Note: the PDK is modified. The flow below ran on ASAP7 with modified .lib files, in which the cells' delays, pin capacitances and power were randomly rescaled. The results are therefore not those of the original ASAP7. The other PDK files (.lef, .gds, wire RC) are unchanged.

<file path="src/rtl/mult_arbiter_pkg.sv">
`default_nettype none
// ============================================================================
//  Module      : mult_pkg
//  Description : Shared constants and types for the mult_arbiter bus-master
//                sequencer: peripheral register map, FSM state encoding and
//                poll-counter sizing.
//  Revision    : 1.0 - initial release
// ============================================================================
package mult_pkg;

    // Peripheral register map (byte addresses on the 5-bit bus)
    localparam logic [4:0] ADDR_A      = 5'h04;
    localparam logic [4:0] ADDR_B      = 5'h08;
    localparam logic [4:0] ADDR_INIT   = 5'h0C;
    localparam logic [4:0] ADDR_DONE   = 5'h10;
    localparam logic [4:0] ADDR_RESULT = 5'h14;

    // Default number of done-polls before an operation is abandoned
    localparam int DEFAULT_TIMEOUT = 64;

    // Poll counter must be able to hold the value TIMEOUT itself
    function automatic int poll_cnt_width(input int timeout);
        return $clog2(timeout + 1);
    endfunction

    localparam int POLL_CNT_W = poll_cnt_width(DEFAULT_TIMEOUT);

    // Sequencer states, in bus-sequence order
    typedef enum logic [3:0] {
        ST_IDLE     = 4'd0,
        ST_WR_A     = 4'd1,
        ST_WR_B     = 4'd2,
        ST_INIT_SET = 4'd3,
        ST_INIT_CLR = 4'd4,
        ST_POLL_RD  = 4'd5,
        ST_POLL_CHK = 4'd6,
        ST_RES_RD   = 4'd7,
        ST_RES_CHK  = 4'd8,
        ST_ACK      = 4'd9,
        ST_GAP      = 4'd10
    } state_e;

endpackage : mult_pkg
`default_nettype wire

</file>
<file path="src/rtl/rr_arb2.sv">
`default_nettype none
// ============================================================================
//  Module      : rr_arb2
//  Description : Two-way round-robin arbiter. Grant is combinational from the
//                request vector and the priority pointer; the pointer moves to
//                the requester that was not just served when advance is high.
//  Revision    : 1.0 - initial release
// ============================================================================
module rr_arb2 (
    input  logic       clk,
    input  logic       rst,        // asynchronous, active-low
    input  logic [1:0] req,
    input  logic       advance,    // one-cycle pulse when a service completes
    input  logic       served,     // index of the requester just served
    output logic       gnt_valid,
    output logic       gnt_idx
);

    logic ptr_q;
    logic ptr_d;

    // Requester at the pointer wins; otherwise the other one if it asks
    always_comb begin
        gnt_valid = |req;
        gnt_idx   = 1'b0;
        if (req[ptr_q]) begin
            gnt_idx = ptr_q;
        end else if (req[~ptr_q]) begin
            gnt_idx = ~ptr_q;
        end
    end

    // After a completion, priority passes to the other requester
    always_comb begin
        ptr_d = ptr_q;
        if (advance) begin
            ptr_d = ~served;
        end
    end

    // Priority pointer register
    always_ff @(posedge clk or negedge rst) begin
        if (!rst) begin
            ptr_q <= 1'b0;
        end else begin
            ptr_q <= ptr_d;
        end
    end

endmodule : rr_arb2
`default_nettype wire

</file>
<file path="src/rtl/mult_arbiter.sv">
`default_nettype none
// ============================================================================
//  Module      : mult_arbiter
//  Description : Shares one multiplier peripheral between two requesters.
//                Arbitrates round-robin, then runs the register sequence
//                write A / write B / init pulse / poll done / read result and
//                returns the 32-bit product with a one-cycle ack.
//  Revision    : 1.0 - initial release
// ============================================================================
module mult_arbiter
    import mult_pkg::*;
#(
    parameter int TIMEOUT = DEFAULT_TIMEOUT
) (
    input  logic        clk,
    input  logic        rst,        // asynchronous, active-low
    input  logic [1:0]  req,
    input  logic [15:0] a0,
    input  logic [15:0] b0,
    input  logic [15:0] a1,
    input  logic [15:0] b1,
    output logic [1:0]  ack,
    output logic [31:0] result,
    output logic        err,
    output logic        busy,
    output logic        m_cs,
    output logic        m_rd,
    output logic        m_wr,
    output logic [4:0]  m_addr,
    output logic [15:0] m_dout,
    input  logic [31:0] m_din
);

    localparam int               CNT_W       = poll_cnt_width(TIMEOUT);
    localparam logic [CNT_W-1:0] TIMEOUT_CNT = CNT_W'(TIMEOUT);
    localparam logic [CNT_W-1:0] CNT_ONE     = CNT_W'(1);

    // FSM state
    state_e state_q, state_d;

    // Datapath registers
    logic             gnt_q,    gnt_d;
    logic [15:0]      a_q,      a_d;
    logic [15:0]      b_q,      b_d;
    logic [CNT_W-1:0] poll_q,   poll_d;
    logic [31:0]      result_q, result_d;
    logic             err_q,    err_d;

    // Registered outputs
    logic [1:0]       ack_q,    ack_d;
    logic             busy_q,   busy_d;
    logic             m_cs_q,   m_cs_d;
    logic             m_rd_q,   m_rd_d;
    logic             m_wr_q,   m_wr_d;
    logic [4:0]       m_addr_q, m_addr_d;
    logic [15:0]      m_dout_q, m_dout_d;

    // Arbiter interface
    logic w_gnt_valid;
    logic w_gnt_idx;

    rr_arb2 u_arb (
        .clk       (clk),
        .rst       (rst),
        .req       (req),
        .advance   (state_q == ST_ACK),
        .served    (gnt_q),
        .gnt_valid (w_gnt_valid),
        .gnt_idx   (w_gnt_idx)
    );

    // Next-state logic: fixed bus sequence with a done-poll loop
    always_comb begin
        state_d = state_q;
        unique case (state_q)
            ST_IDLE:     if (w_gnt_valid) state_d = ST_WR_A;
            ST_WR_A:     state_d = ST_WR_B;
            ST_WR_B:     state_d = ST_INIT_SET;
            ST_INIT_SET: state_d = ST_INIT_CLR;
            ST_INIT_CLR: state_d = ST_POLL_RD;
            ST_POLL_RD:  state_d = ST_POLL_CHK;
            ST_POLL_CHK: begin
                if (m_din[0]) begin
                    state_d = ST_RES_RD;
                end else if (poll_q < TIMEOUT_CNT) begin
                    state_d = ST_POLL_RD;
                end else begin
                    state_d = ST_ACK;
                end
            end
            ST_RES_RD:   state_d = ST_RES_CHK;
            ST_RES_CHK:  state_d = ST_ACK;
            ST_ACK:      state_d = ST_GAP;
            ST_GAP:      state_d = ST_IDLE;
            default:     state_d = ST_IDLE;
        endcase
    end

    // Operand latch, poll counter and result/err capture
    always_comb begin
        gnt_d    = gnt_q;
        a_d      = a_q;
        b_d      = b_q;
        poll_d   = poll_q;
        result_d = result_q;
        err_d    = err_q;
        unique case (state_q)
            ST_IDLE: begin
                if (w_gnt_valid) begin
                    gnt_d  = w_gnt_idx;
                    a_d    = w_gnt_idx ? a1 : a0;
                    b_d    = w_gnt_idx ? b1 : b0;
                    poll_d = '0;
                end
            end
            ST_POLL_RD: begin
                poll_d = poll_q + CNT_ONE;
            end
            ST_POLL_CHK: begin
                // Timed out: report error with a zero product
                if (state_d == ST_ACK) begin
                    result_d = '0;
                    err_d    = 1'b1;
                end
            end
            ST_RES_CHK: begin
                result_d = m_din;
                err_d    = 1'b0;
            end
            default: ;
        endcase
    end

    // Output decode from the next state so every strobe is a flop output
    always_comb begin
        ack_d    = 2'b00;
        busy_d   = (state_d != ST_IDLE);
        m_cs_d   = 1'b0;
        m_rd_d   = 1'b0;
        m_wr_d   = 1'b0;
        m_addr_d = 5'h00;
        m_dout_d = 16'h0000;
        unique case (state_d)
            ST_WR_A: begin
                m_cs_d   = 1'b1;
                m_wr_d   = 1'b1;
                m_addr_d = ADDR_A;
                m_dout_d = a_d;
            end
            ST_WR_B: begin
                m_cs_d   = 1'b1;
                m_wr_d   = 1'b1;
                m_addr_d = ADDR_B;
                m_dout_d = b_d;
            end
            ST_INIT_SET: begin
                m_cs_d   = 1'b1;
                m_wr_d   = 1'b1;
                m_addr_d = ADDR_INIT;
                m_dout_d = 16'h0001;
            end
            ST_INIT_CLR: begin
                m_cs_d   = 1'b1;
                m_wr_d   = 1'b1;
                m_addr_d = ADDR_INIT;
                m_dout_d = 16'h0000;
            end
            ST_POLL_RD: begin
                m_cs_d   = 1'b1;
                m_rd_d   = 1'b1;
                m_addr_d = ADDR_DONE;
            end
            ST_RES_RD: begin
                m_cs_d   = 1'b1;
                m_rd_d   = 1'b1;
                m_addr_d = ADDR_RESULT;
            end
            ST_ACK: begin
                ack_d = gnt_d ? 2'b10 : 2'b01;
            end
            default: ;
        endcase
    end

    // State, datapath and output registers; reset abandons any transfer
    always_ff @(posedge clk or negedge rst) begin
        if (!rst) begin
            state_q  <= ST_IDLE;
            gnt_q    <= 1'b0;
            a_q      <= 16'h0000;
            b_q      <= 16'h0000;
            poll_q   <= '0;
            result_q <= 32'h0000_0000;
            err_q    <= 1'b0;
            ack_q    <= 2'b00;
            busy_q   <= 1'b0;
            m_cs_q   <= 1'b0;
            m_rd_q   <= 1'b0;
            m_wr_q   <= 1'b0;
            m_addr_q <= 5'h00;
            m_dout_q <= 16'h0000;
        end else begin
            state_q  <= state_d;
            gnt_q    <= gnt_d;
            a_q      <= a_d;
            b_q      <= b_d;
            poll_q   <= poll_d;
            result_q <= result_d;
            err_q    <= err_d;
            ack_q    <= ack_d;
            busy_q   <= busy_d;
            m_cs_q   <= m_cs_d;
            m_rd_q   <= m_rd_d;
            m_wr_q   <= m_wr_d;
            m_addr_q <= m_addr_d;
            m_dout_q <= m_dout_d;
        end
    end

    assign ack    = ack_q;
    assign result = result_q;
    assign err    = err_q;
    assign busy   = busy_q;
    assign m_cs   = m_cs_q;
    assign m_rd   = m_rd_q;
    assign m_wr   = m_wr_q;
    assign m_addr = m_addr_q;
    assign m_dout = m_dout_q;

endmodule : mult_arbiter
`default_nettype wire

</file>
<file path="config.mk">
export PLATFORM = asap7
export DESIGN_NAME = mult_arbiter
export DESIGN_NICKNAME = d
export VERILOG_FILES = /design/src/rtl/mult_arbiter_pkg.sv /design/src/rtl/rr_arb2.sv /design/src/rtl/mult_arbiter.sv
export SDC_FILE = /design/constraint.sdc
export NUM_CORES = 1
export LEC_CHECK = 0
export ABC_AREA = 1
export BUFFER_PORTS_ARGS = -buffer_cell BUFx2_ASAP7_75t_R
export CAP_MARGIN = 15
export CORE_ASPECT_RATIO = 0.6
export CORE_MARGIN = 1.5
export CORE_UTILIZATION = 45
export CORNER = TC
export CTS_BUF_LIST = BUFx8_ASAP7_75t_R
export DETAILED_ROUTE_END_ITERATION = 10
export HOLD_SLACK_MARGIN = 15.0
export PLACE_DENSITY_LB_ADDON = 0.12
export SYNTH_ARGS = -nofsm -noshare
export SYNTH_HDL_FRONTEND = slang
export SYNTH_SLANG_ARGS = --single-unit
export TC_NLDM_LIB_FILES = /design/modified/asap7sc7p5t_AO_RVT_TT_nldm_211120.lib /design/modified/asap7sc7p5t_INVBUF_RVT_TT_nldm_220122.lib /design/modified/asap7sc7p5t_OA_RVT_TT_nldm_211120.lib /design/modified/asap7sc7p5t_SIMPLE_RVT_TT_nldm_211120.lib /design/modified/asap7sc7p5t_SEQ_RVT_TT_nldm_220123.lib
</file>
<file path="constraint.sdc">
# times in ps, capacitances in fF
create_clock -name clk -period 270 [get_ports clk]
set_clock_uncertainty 20 [all_clocks]
set_input_delay 81 -clock clk [delete_from_list [all_inputs] [get_ports clk]]
set_output_delay 81 -clock clk [all_outputs]
set_load 2 [all_outputs]
</file>
<file path="asap7_excerpts/config.mk">
# Excerpt of asap7/config.mk
# The design's config.mk overrides what is set with ?=.
export DONT_USE_CELLS          = *x1p*_ASAP7* *xp*_ASAP7*
export DONT_USE_CELLS          += SDF* ICG*
export IO_PLACER_H             ?= M4
export IO_PLACER_V             ?= M5
export PLACE_DENSITY ?= 0.60
export MIN_ROUTING_LAYER       ?= M2
export MIN_CLK_ROUTING_LAYER   ?= M4
export MAX_ROUTING_LAYER       ?= M7
</file>
<file path="asap7_excerpts/tech.lef">
# Excerpt of asap7/lef/asap7_tech_1x_201209.lef
LAYER M2
  TYPE ROUTING ;
  DIRECTION HORIZONTAL ;
  WIDTH 0.018 ;
  PITCH 0.045 0.036 ;
END M2
LAYER M3
  TYPE ROUTING ;
  DIRECTION VERTICAL ;
  PITCH 0.036 ;
  WIDTH 0.018 ;
END M3
LAYER M4
  TYPE ROUTING ;
  DIRECTION HORIZONTAL ;
  PITCH 0.048 ;
  WIDTH 0.024 ;
END M4
LAYER M5
  TYPE ROUTING ;
  DIRECTION VERTICAL ;
  PITCH 0.048 ;
  WIDTH 0.024 ;
END M5
LAYER M6
  TYPE ROUTING ;
  DIRECTION HORIZONTAL ;
  PITCH 0.064 ;
  WIDTH 0.032 ;
END M6
LAYER M7
  TYPE ROUTING ;
  DIRECTION VERTICAL ;
  PITCH 0.064 ;
  WIDTH 0.032 ;
  TYPE ROUTING ;
  DIRECTION VERTICAL ;
END M7
# Excerpt of asap7/lef/asap7sc7p5t_28_R_1x_220121a.lef
SITE asap7sc7p5t
  CLASS CORE ;
  SIZE 0.054 BY 0.270 ;
END asap7sc7p5t
</file>
<file path="asap7_excerpts/setRC.tcl">
# Excerpt of asap7/setRC.tcl
# kohm/um and fF/um, for estimates until the routed wires are extracted.
set_layer_rc -layer M2 -resistance 4.62311E-02 -capacitance 1.84542E-01
set_layer_rc -layer M3 -resistance 3.63251E-02 -capacitance 1.53955E-01
set_layer_rc -layer M4 -resistance 2.03083E-02 -capacitance 1.89434E-01
set_layer_rc -layer M5 -resistance 1.93005E-02 -capacitance 1.71593E-01
set_layer_rc -layer M6 -resistance 1.18619E-02 -capacitance 1.76146E-01
set_layer_rc -layer M7 -resistance 1.25311E-02 -capacitance 1.47030E-01
set_wire_rc -signal -resistance 3.23151E-02 -capacitance 1.73323E-01
set_wire_rc -clock -resistance 5.13971E-02 -capacitance 1.44549E-01
</file>
<file path="asap7_excerpts/modified/cells.lib">
/* modified .lib (not the original values) */
/* Excerpt of the modified library that the flow read. It holds, for a selection of cell families,
   the type with the most total area after synthesis of the first run. Some cells of the worst setup
   path after layout of the first run are included. Some of that path's arcs have their delay table,
   with only the index points near the path's slews and loads. The other tables are samples, cut to
   their first index points. Units and nominal conditions, the same in each file, are given once.
   Other cells, attributes and tables are omitted. */
/* /design/modified/asap7sc7p5t_AO_RVT_TT_nldm_211120.lib (modified) */
library (asap7sc7p5t_AO_RVT_TT_nldm_211120) {
  delay_model : table_lookup;
  capacitive_load_unit (1,ff);
  leakage_power_unit : "1pW";
  time_unit : "1ps";
  voltage_unit : "1V";
  input_threshold_pct_fall : 50;
  input_threshold_pct_rise : 50;
  nom_voltage : 0.7;
  output_threshold_pct_fall : 50;
  output_threshold_pct_rise : 50;
  slew_lower_threshold_pct_fall : 10;
  slew_lower_threshold_pct_rise : 10;
  slew_upper_threshold_pct_fall : 90;
  slew_upper_threshold_pct_rise : 90;
  lu_table_template (delay_template_7x7_x1) {
    variable_1 : input_net_transition;
    variable_2 : total_output_net_capacitance;
  }
  cell (AO21x1_ASAP7_75t_R) {
    area : 0.08748;
    leakage_power () {
      value : 188.066;
    }
    pin (Y) {
      direction : output;
      function : "(A1 * A2) + (B)";
      timing () {
        related_pin : "A1";
        timing_sense : positive_unate;
        timing_type : combinational;
        cell_rise (delay_template_7x7_x1) {
          index_1 ("5, 10");
          index_2 ("0.72, 1.44, 2.88");
          values ( \
            "9.76053, 11.6763, 15.1574", \
            "10.4091, 12.3239, 15.8018" \
          );
        }
      }
    }
    pin (A1) {
      direction : input;
      capacitance : 0.511543;
    }
    pin (A2) {
      direction : input;
      capacitance : 0.524418;
    }
    pin (B) {
      direction : input;
      capacitance : 0.525078;
    }
  }
}
/* /design/modified/asap7sc7p5t_INVBUF_RVT_TT_nldm_220122.lib (modified) */
library (asap7sc7p5t_INVBUF_RVT_TT_nldm_211120) {
  lu_table_template (delay_template_7x7_x1) {
    variable_1 : input_net_transition;
    variable_2 : total_output_net_capacitance;
  }
  cell (BUFx2_ASAP7_75t_R) {
    area : 0.0729;
    pin (Y) {
      direction : output;
      function : "A";
      timing () {
        related_pin : "A";
        timing_sense : positive_unate;
        timing_type : combinational;
        cell_rise (delay_template_7x7_x1) {
          index_1 ("10, 20");
          index_2 ("1.44, 2.88");
          values ( \
            "19.317, 22.6678", \
            "22.6519, 26.0253" \
          );
        }
      }
    }
    pin (A) {
      direction : input;
      capacitance : 0.705248;
    }
  }
  cell (BUFx6f_ASAP7_75t_R) {
    area : 0.1458;
    leakage_power () {
      value : 556.61;
    }
    pin (Y) {
      direction : output;
      function : "A";
    }
    pin (A) {
      direction : input;
      capacitance : 1.58779;
    }
  }
  cell (INVx1_ASAP7_75t_R) {
    area : 0.04374;
    leakage_power () {
      value : 73.1571;
    }
    pin (Y) {
      direction : output;
      function : "!A";
      timing () {
        related_pin : "A";
        timing_sense : negative_unate;
        timing_type : combinational;
        cell_rise (delay_template_7x7_x1) {
          index_1 ("20, 40");
          index_2 ("0.72, 1.44");
          values ( \
            "10.7817, 14.1998", \
            "14.5916, 19.2497" \
          );
        }
      }
    }
    pin (A) {
      direction : input;
      capacitance : 0.638526;
    }
  }
}
/* /design/modified/asap7sc7p5t_OA_RVT_TT_nldm_211120.lib (modified) */
library (asap7sc7p5t_OA_RVT_TT_nldm_211120) {
  lu_table_template (delay_template_7x7_x1) {
    variable_1 : input_net_transition;
    variable_2 : total_output_net_capacitance;
  }
  power_lut_template (power_template_7x7_x1) {
    variable_1 : input_transition_time;
    variable_2 : total_output_net_capacitance;
  }
  cell (OAI21x1_ASAP7_75t_R) {
    area : 0.11664;
    leakage_power () {
      value : 259.157;
    }
    pin (Y) {
      direction : output;
      function : "(!A1 * !A2) + (!B)";
      timing () {
        related_pin : "A1";
        timing_sense : negative_unate;
        timing_type : combinational;
        cell_rise (delay_template_7x7_x1) {
          index_1 ("5, 10");
          index_2 ("0.72, 1.44, 2.88");
          values ( \
            "6.30228, 8.04065, 11.4907", \
            "7.22765, 8.98347, 12.4553" \
          );
        }
      }
      internal_power () {
        related_pin : "B";
        when : "(!A1 * A2)";
        rise_power (power_template_7x7_x1) {
          index_1 ("5, 10, 20");
          index_2 ("0.72, 1.44, 2.88");
          values ( \
            "0.357017, 0.360851, 0.367013", \
            "0.346618, 0.353562, 0.356087", \
            "0.342098, 0.344128, 0.352134" \
          );
        }
      }
    }
    pin (A1) {
      direction : input;
      capacitance : 1.29038;
    }
    pin (A2) {
      direction : input;
      capacitance : 1.1049;
    }
    pin (B) {
      direction : input;
      capacitance : 1.4508;
    }
  }
}
/* /design/modified/asap7sc7p5t_SIMPLE_RVT_TT_nldm_211120.lib (modified) */
library (asap7sc7p5t_SIMPLE_RVT_TT_nldm_211120) {
  lu_table_template (delay_template_7x7_x1) {
    variable_1 : input_net_transition;
    variable_2 : total_output_net_capacitance;
  }
  power_lut_template (power_template_7x7_x1) {
    variable_1 : input_transition_time;
    variable_2 : total_output_net_capacitance;
  }
  cell (AND2x2_ASAP7_75t_R) {
    area : 0.08748;
    leakage_power () {
      value : 313.053;
    }
    pin (Y) {
      direction : output;
      function : "(A * B)";
      timing () {
        related_pin : "A";
        timing_sense : positive_unate;
        timing_type : combinational;
        cell_rise (delay_template_7x7_x1) {
          index_1 ("5, 10");
          index_2 ("1.44, 2.88, 5.76");
          values ( \
            "12.5578, 14.8735, 18.8967", \
            "13.3406, 15.6493, 19.688" \
          );
        }
      }
    }
    pin (A) {
      direction : input;
      capacitance : 0.575158;
    }
    pin (B) {
      direction : input;
      capacitance : 0.626323;
    }
  }
  cell (NAND2x1_ASAP7_75t_R) {
    area : 0.08748;
    leakage_power () {
      value : 156.013;
    }
    pin (Y) {
      direction : output;
      function : "(!A) + (!B)";
      timing () {
        related_pin : "A";
        timing_sense : negative_unate;
        timing_type : combinational;
        cell_rise (delay_template_7x7_x1) {
          index_1 ("5, 10, 20");
          index_2 ("0.72, 1.44, 2.88");
          values ( \
            "7.1602, 9.2055, 13.1947", \
            "8.34382, 10.4563, 14.4322", \
            "10.868, 12.9406, 16.9658" \
          );
        }
      }
      internal_power () {
        related_pin : "B";
        rise_power (power_template_7x7_x1) {
          index_1 ("5, 10");
          index_2 ("0.72, 1.44");
          values ( \
            "0.255941, 0.266123", \
            "0.245872, 0.253849" \
          );
        }
      }
    }
    pin (A) {
      direction : input;
      capacitance : 0.901067;
    }
    pin (B) {
      direction : input;
      capacitance : 0.901201;
    }
  }
  cell (NOR2x1_ASAP7_75t_R) {
    area : 0.08748;
    leakage_power () {
      value : 109.964;
    }
    pin (Y) {
      direction : output;
      function : "(!A * !B)";
      timing () {
        related_pin : "A";
        timing_sense : negative_unate;
        timing_type : combinational;
        cell_rise (delay_template_7x7_x1) {
          index_1 ("5, 10, 20");
          index_2 ("0.72, 1.44");
          values ( \
            "6.7422, 8.78036", \
            "7.83449, 9.88874", \
            "9.56874, 11.8546" \
          );
        }
      }
    }
    pin (A) {
      direction : input;
      capacitance : 1.04141;
    }
    pin (B) {
      direction : input;
      capacitance : 1.05787;
    }
  }
  cell (OR3x1_ASAP7_75t_R) {
    area : 0.08748;
    leakage_power () {
      value : 123.483;
    }
    pin (Y) {
      direction : output;
      function : "(A) + (B) + (C)";
      timing () {
        related_pin : "A";
        timing_sense : positive_unate;
        timing_type : combinational;
        cell_rise (delay_template_7x7_x1) {
          index_1 ("5, 10, 20");
          index_2 ("0.72, 1.44, 2.88");
          values ( \
            "13.4377, 16.5286, 22.4025", \
            "15.1302, 18.2152, 24.0984", \
            "18.034, 21.1265, 27.0161" \
          );
        }
      }
    }
    pin (A) {
      direction : input;
      capacitance : 0.573764;
    }
    pin (B) {
      direction : input;
      capacitance : 0.53647;
    }
    pin (C) {
      direction : input;
      capacitance : 0.536748;
    }
  }
  cell (TIEHIx1_ASAP7_75t_R) {
    area : 0.04374;
    leakage_power () {
      value : 1.40293;
    }
    pin (H) {
      direction : output;
      function : "1";
    }
  }
  cell (XNOR2x2_ASAP7_75t_R) {
    area : 0.16038;
    leakage_power () {
      value : 489.632;
    }
    pin (Y) {
      direction : output;
      function : "(A * B) + (!A * !B)";
      timing () {
        related_pin : "A";
        timing_sense : positive_unate;
        timing_type : combinational;
        when : "B";
        cell_rise (delay_template_7x7_x1) {
          index_1 ("5, 10");
          index_2 ("1.44, 2.88");
          values ( \
            "22.5675, 26.3761", \
            "23.7574, 27.5655" \
          );
        }
      }
    }
    pin (A) {
      direction : input;
      capacitance : 1.17691;
    }
    pin (B) {
      direction : input;
      capacitance : 1.13782;
    }
  }
}
/* /design/modified/asap7sc7p5t_SEQ_RVT_TT_nldm_220123.lib (modified) */
library (asap7sc7p5t_SEQ_RVT_TT_nldm_220123) {
  lu_table_template (delay_template_7x7) {
    variable_1 : input_net_transition;
    variable_2 : total_output_net_capacitance;
  }
  power_lut_template (passive_power_template_7x1) {
    variable_1 : input_transition_time;
  }
  cell (DFFASRHQNx1_ASAP7_75t_R) {
    area : 0.37908;
    leakage_power () {
      value : 591.538;
    }
    pin (QN) {
      direction : output;
      function : "IQN";
      timing () {
        related_pin : "CLK";
        timing_sense : non_unate;
        timing_type : rising_edge;
        cell_fall (delay_template_7x7) {
          index_1 ("5, 10, 20");
          index_2 ("0.72, 1.44, 2.88");
          values ( \
            "42.8994, 47.6691, 55.1172", \
            "44.3028, 49.0835, 56.5352", \
            "47.0559, 51.8379, 59.2911" \
          );
        }
      }
    }
    pin (CLK) {
      direction : input;
      capacitance : 0.495302;
      internal_power () {
        when : "(!D * !RESETN * !SETN * !QN)";
        rise_power (passive_power_template_7x1) {
          index_1 ("5, 10, 20");
          values ( \
            "0.323087, 0.319571, 0.313666" \
          );
        }
      }
    }
    pin (D) {
      direction : input;
      capacitance : 0.600997;
    }
    pin (RESETN) {
      direction : input;
      capacitance : 0.791575;
    }
    pin (SETN) {
      direction : input;
      capacitance : 1.15501;
    }
    ff (IQN,IQNN) {
      clear : "!SETN";
      clocked_on : "CLK";
      next_state : "!D";
      preset : "!RESETN";
    }
  }
}
</file>
The following results are with the modified .lib, not the original.
======== Cells and area after synthesis of the first run, for the excerpt's cell types ========
cells by type
  cell type                      number  area of all instances (um^2)
  DFFASRHQNx1                    86      32.601
  NAND2x1                        74      6.474
  OAI21x1                        52      6.065
  NOR2x1                         51      4.461
  INVx1                          93      4.068
  AO21x1                         42      3.674
  BUFx6f                         7       1.021
  BUFx2                          9       0.656
  AND2x2                         3       0.262
  XNOR2x2                        1       0.160
  OR3x1                          1       0.087
  TIEHIx1                        1       0.044
  types not in the excerpt (19)  62      6.940
  total                          482     66.514

======== Worst setup path after layout of the first run, arc by arc ========
Loads are pin plus wire capacitance. Wire resistance can move a delay away from a plain table lookup.
start of the path
  path type ............................... register to output
  launch clock arrival .................... 58.6 ps
arc by arc
  cell type    timing arc  transitions   wire delay to the input (ps)  input transition (ps)  load capacitance (fF)  arc delay (ps)
  DFFASRHQNx1  CLK -> QN   rise -> fall  0.0                           20.0                   2.41                   56.7
  INVx1        A -> Y      fall -> rise  0.3                           29.2                   0.87                   13.4
  BUFx2        A -> Y      rise -> rise  0.1                           14.7                   2.24                   22.7
end of the path
  data arrival time ....................... 152.0 ps
  required time ........................... 169.0 ps
  path slack .............................. 17.0 ps

The following results are with the modified .lib, not the original.
==> results.cfg, run 1 <==
[status]
status = finished, final reports clean

[global_routing]
grt_pass1_wl_mm = 2.23
first_global_vias = 4665
grt-ovfl-total = 0
grt_max_degree = 42
grt_use_total = 0.0741

[timing]
setup_viol = 0
period_needed_ps = 253
rsz0062_at_grt = no
period_share = 0.937
tightest_slew_ps = 88.7
report.final.slew_viol_count = 0
tns_ps = 0
max_slew_margin = 0.723
fmax_mhz = 3950
final_hold_viol_count = 0

[logic_synthesis]
synthAdderAreaFrac = 0
yosysTopAreaCell = DFFASRHQNx1
synth_xor_area_frac = 0.00482
synth_top_area_share = 0.490
synthFlopType = DFFASRHQNx1
yosysSeqAreaShare = 0.490
synth_common_cells = 93 x INVx1, 86 x DFFASRHQNx1, 74 x NAND2x1
synth_area_per_cell_sq_um = 0.138
synth_seq_cells = 86
yosys.area_share.simple = 0.192
synthArstFlopShare = 1.00
synth_area_sq_um = 66.5
synth_comb_area_leader = compound AO/OA/AOI/OAI gates
netlist_instances = 482
yosysUniqueCellTypes = 31
synth-compound-area-share = 0.203
synth.most_common_cell = INVx1
synth-warning-count = 1
yosys-top-cells-area = DFFASRHQNx1 49%, NAND2x1 9.7%, OAI21x1 9.1%

[worst_setup_path]
reg2reg_depth = 7
arrival_ps = 152
critical_path_peak_fanout = 2
critPathBufInv = 2
r2r-end = result[0]
crit_path_max_incr_delay_ps = 57
worstPathRequired_ps = 169
timing.rr.start = state_q[1]
crit_family = flip-flops
slowest_stage = DFFASRHQNx1
endpoint_kind = output pin
crit_type = reg -> out
path_cells = INVx1 > BUFx2
r2r_slack_ps = 35
start_kind = flop

[routing]
first_iter_violations = 99
wl_per_cell_microns = 1.73
viasPerCell = 5.93
antenna_left = 0
num_vias = 4765
routed_wl_mm = 1.39
wl_m2_microns = 540
dr.pass1.iters = 4
wl_m3_microns = 596
drc = 0
wl_m4_microns = 144

[pwr]
fin_total_pwr_mw = 1.93
powerDensity_mw_per_mm2 = 22600
power.leakage_nw = 96.3
ir_worst_vdd_mv = 6.41

[placed_design]
numPortBuffers = 157
gp_congestion = 0.551
dp_hpwl_mm = 1.14

[floorplan]
start_util = 0.463
die_y_microns = 12.4
dieWidth_microns = 18.7
ios = 160
dieArea_sq_um = 232
row_count = 34
coreArea_sq_um = 144

[finish]
areaGrowthSynthToFinish_pct = 28.1
fillers = 816
antennaDiodeCount = 0
nets = 830
drive_gt1_frac = 0.291

[clocking]
clk_path_buf_depth = 2
cts.sinks = 86
numCtsBuffers = 9
cts_tree = built
clockRootBuffer = BUFx8
clk_latency_ps = 58
cts_resized = 0
cts-htree-levels = 3
clk_pin_slew_ps = 20

[hold_path]
hold_class = in -> reg
min_from = m_din[21]
hold_path_depth = 3
hold_end = result[21]

[flow_run]
maxCapViolations = 0
## repair_timing
action                    CTS  global route
setup buffers               0             0
hold buffers                1             0
hold endpoints to repair    8             0
## flip-flops by register name (all words and copies together) (netlist names)
register / flops
result: 32
b_q: 16
m_dout: 16
poll_q: 7
state_q: 4
m_addr: 3
ack: 2
busy: 1
err: 1
gnt_q: 1
m_cs: 1
m_wr: 1
u_arb.ptr_q: 1
## logic make-up (layout without fill, tap and decap cells)
logic type,Yosys count,count (layout)
flops,86,86
simple gates,140,140
compound gates,125,125
xor+xnor,2,2
other cells,2,88
buf+inv,127,294
## layer usage
metal / GRT usage / up-vias / part of all wire
M2: 0.168 / 2521 / 0.39
M7: 0 / - / 0
M6: 0 / 0 / 0
M5: 0.0301 / 0 / 0.078
M1: - / 1867 / -
M3: 0.133 / 269 / 0.43
M4: 0.0356 / 108 / 0.10
## where the power goes
group	switching [mW]	leakage [nW]	internal, mW
clock	0.143	3.91	0.144
combinational	0.540	64.2	0.348
sequential	0.0951	28.2	0.657
total	0.779	96.3	1.15
## placed cells by master, fill, tap and decap left out, types with 7 or more instances in the layout
master	n
BUFx2	157
INVx1	93
DFFASRHQNx1	86
TIEHIx1	86
NAND2x1	74
OAI21x1	52
NOR2x1	51
AO21x1	42
AOI21x1	23
INVx2	14
BUFx8	10
BUFx3	8
BUFx6f	7
## worst register-to-register path, stage by stage, from the launching register on
cell,delay [ps]
DFFASRHQNx1,69
INVx1,19
NAND2x1,19
NOR2x1,17
NOR2x1,13
AOI22x1,12
BUFx3,38
OAI21x1,13
## per-stage QoR
stage	worst slack (ps)	hold slack, ps	cells	instance area, sq um	utilization
after CTS	14.9	16.4	803	85.2	0.593
after global placement	22.7	23.8	786	83.0	0.577
final	17.0	17.3	803	85.2	0.593
after global routing	9.19	15.5	803	85.2	0.593
after detailed placement	19.5	23.9	786	83.0	0.577
after floorplan	38.4	22.2	568	70.3	-
## cell type report
class	count	area (sq um)	area share
inverter	106	4.87	0.0571
multi-input combinational	267	26.6	0.312
tap	68	1.98	0.0233
clock buffer	10	1.75	0.0205
clock inverter	6	0.437	0.00513
timing repair buffer	172	13.2	0.154
tie	88	3.85	0.0452
sequential	86	32.6	0.382
## how the worst max path moves through the flow
stage	startpoint	end	cells after the start
detailed placement	req[0]	m_dout[11]	8
global route	result[10]	result[10]	2
global placement	req[1]	m_dout[15]	7
finish	result[10]	result[10]	2
CTS	result[9]	result[9]	2
floorplan	req[0]	m_dout[11]	7
Note: power is estimated with default switching activity, not from simulation.
==> run 2, diff against run 1 <==
Settings changed: REMOVE_ABC_BUFFERS from default to 1.
The following results are with the modified .lib, not the original.
==> results.cfg, run 2 (synthesis results as in run 1) <==
[status]
status = finished, final reports clean

[floorplan]
dieWidth_microns = 18.7
row_count = 34
die_y_microns = 12.4
coreArea_sq_um = 144
ios = 160
start_util = 0.463
dieArea_sq_um = 232

[routing]
first_iter_violations = 73
drc = 0
wl_per_cell_microns = 1.72
wl_m2_microns = 532
wl_m4_microns = 163
routed_wl_mm = 1.42
dr.pass1.iters = 3
viasPerCell = 5.83
antenna_left = 0
num_vias = 4807
wl_m3_microns = 616

[finish]
drive_gt1_frac = 0.310
antennaDiodeCount = 0
areaGrowthSynthToFinish_pct = 30.8
nets = 852
utilization = 0.605
instances_no_fill = 825
mostFrequentLayoutCells = 181 x BUFx2, 94 x INVx1, 86 x DFFASRHQNx1, 86 x TIEHIx1, 74 x NAND2x1
largest_register_ffs = 32
final_common_cell = BUFx2
final_area_sq_um = 87.0

[timing]
max_slew_margin = 0.726
period_share = 0.949
tightest_slew_ps = 87.6
period_needed_ps = 256
hold_ws_ps = 17.7
tns_ps = 0
rsz0062_at_grt = no
setup_viol = 0
final_hold_viol_count = 0
report.final.slew_viol_count = 0
fmax_mhz = 3900

[hold_path]
hold_class = in -> reg

[global_routing]
grt_pass1_wl_mm = 2.26
first_global_vias = 4607
grt_max_degree = 34
grt_use_total = 0.0757
grt-ovfl-total = 0

[placed_design]
placed_cell_area_sq_um = 83.0
gp_congestion = 0.546
dp.cells = 784
dp_hpwl_mm = 1.13
numPortBuffers = 157

[pwr]
powerDensity_mw_per_mm2 = 22200
ir_worst_vdd_mv = 6.66
power.leakage_nw = 98.6

[worst_setup_path]
slowest_stage = DFFASRHQNx1
start_kind = flop
crit_path_max_incr_delay_ps = 58
critical_path_peak_fanout = 2
arrival_ps = 155
path_cells = INVx1 > BUFx2
worstPathRequired_ps = 169
crit_type = reg -> out
endpoint_kind = output pin

[clocking]
clockRootBuffer = BUFx8
numCtsBuffers = 9
clk_latency_ps = 59
cts_tree = built
clk_pin_slew_ps = 20
clk_path_buf_depth = 2
cts.sinks = 86
cts_resized = 0
cts-htree-levels = 3

[flow_run]
maxCapViolations = 0
run 2: cell count changes in the layout (fill, tap and decap cells not counted), sizes merged:
cell / previous run / this run
INV: 112 / 113
BUF: 182 / 203
run 2: cell type report:
type | instances | area (sq um)
flip-flops and latches | 86 | 32.6
repair buffers | 194 | 14.9
multi-input cells | 267 | 26.6
clock buffers | 9 | 1.57
inverters | 106 | 4.87
fillers | 829 | 56.8
tie cells | 88 | 3.85
well taps | 68 | 1.98
clock inverters | 7 | 0.612
run 2: timing repair:
item,4_1_cts,5_1_grt
endpoints found under the setup margin,0,0
hold buffers,1,24
endpoints found under the hold margin,9,24
setup buffers,0,0
run 2: power by group:
part | leakage, nW | switching [mW] | internal (mW) | total (mW)
sequential | 28.2 | 0.0944 | 0.657 | 0.752
clock | 3.95 | 0.155 | 0.134 | 0.288
combinational | 66.5 | 0.541 | 0.352 | 0.892
run 2: routing by layer:
| layer | GRT usage | share of wire | vias to the layer above |
|---|---|---|---|
| M1 | - | - | 1911 |
| M2 | 0.170 | 0.37 | 2511 |
| M3 | 0.130 | 0.43 | 278 |
| M5 | 0.0339 | 0.076 | 0 |
| M4 | 0.0432 | 0.11 | 107 |
| M7 | 0 | 0 | - |
| M6 | 0 | 0 | 0 |
run 2: worst max-delay path, delay by kind of cell (launching register included):
kind,cells,cell delay [ps]
flops,1,58
buf+inv,2,37
run 2: worst paths after layout:
path                            depth (start not counted)  startpoint          to  slack, ps
min in group asynchronous                               2         rst  result[19]         28
worst min register to register                          1         err         err         23
worst max-delay path                                    2  result[20]  result[20]         14
worst min-delay path                                    3   m_din[14]  result[14]         18
max in group asynchronous                               3         rst   poll_q[4]        120
worst max register to register                          7  state_q[1]   result[5]         33
run 2: stage by stage:
step                      setup slack (ps)  power, mW
after floorplan                       -105       1.39
after global placement                19.4       1.65
after detailed placement              16.8       1.66
after CTS                             14.6       1.94
after global routing                  2.74       2.01
final                                 13.8       1.93
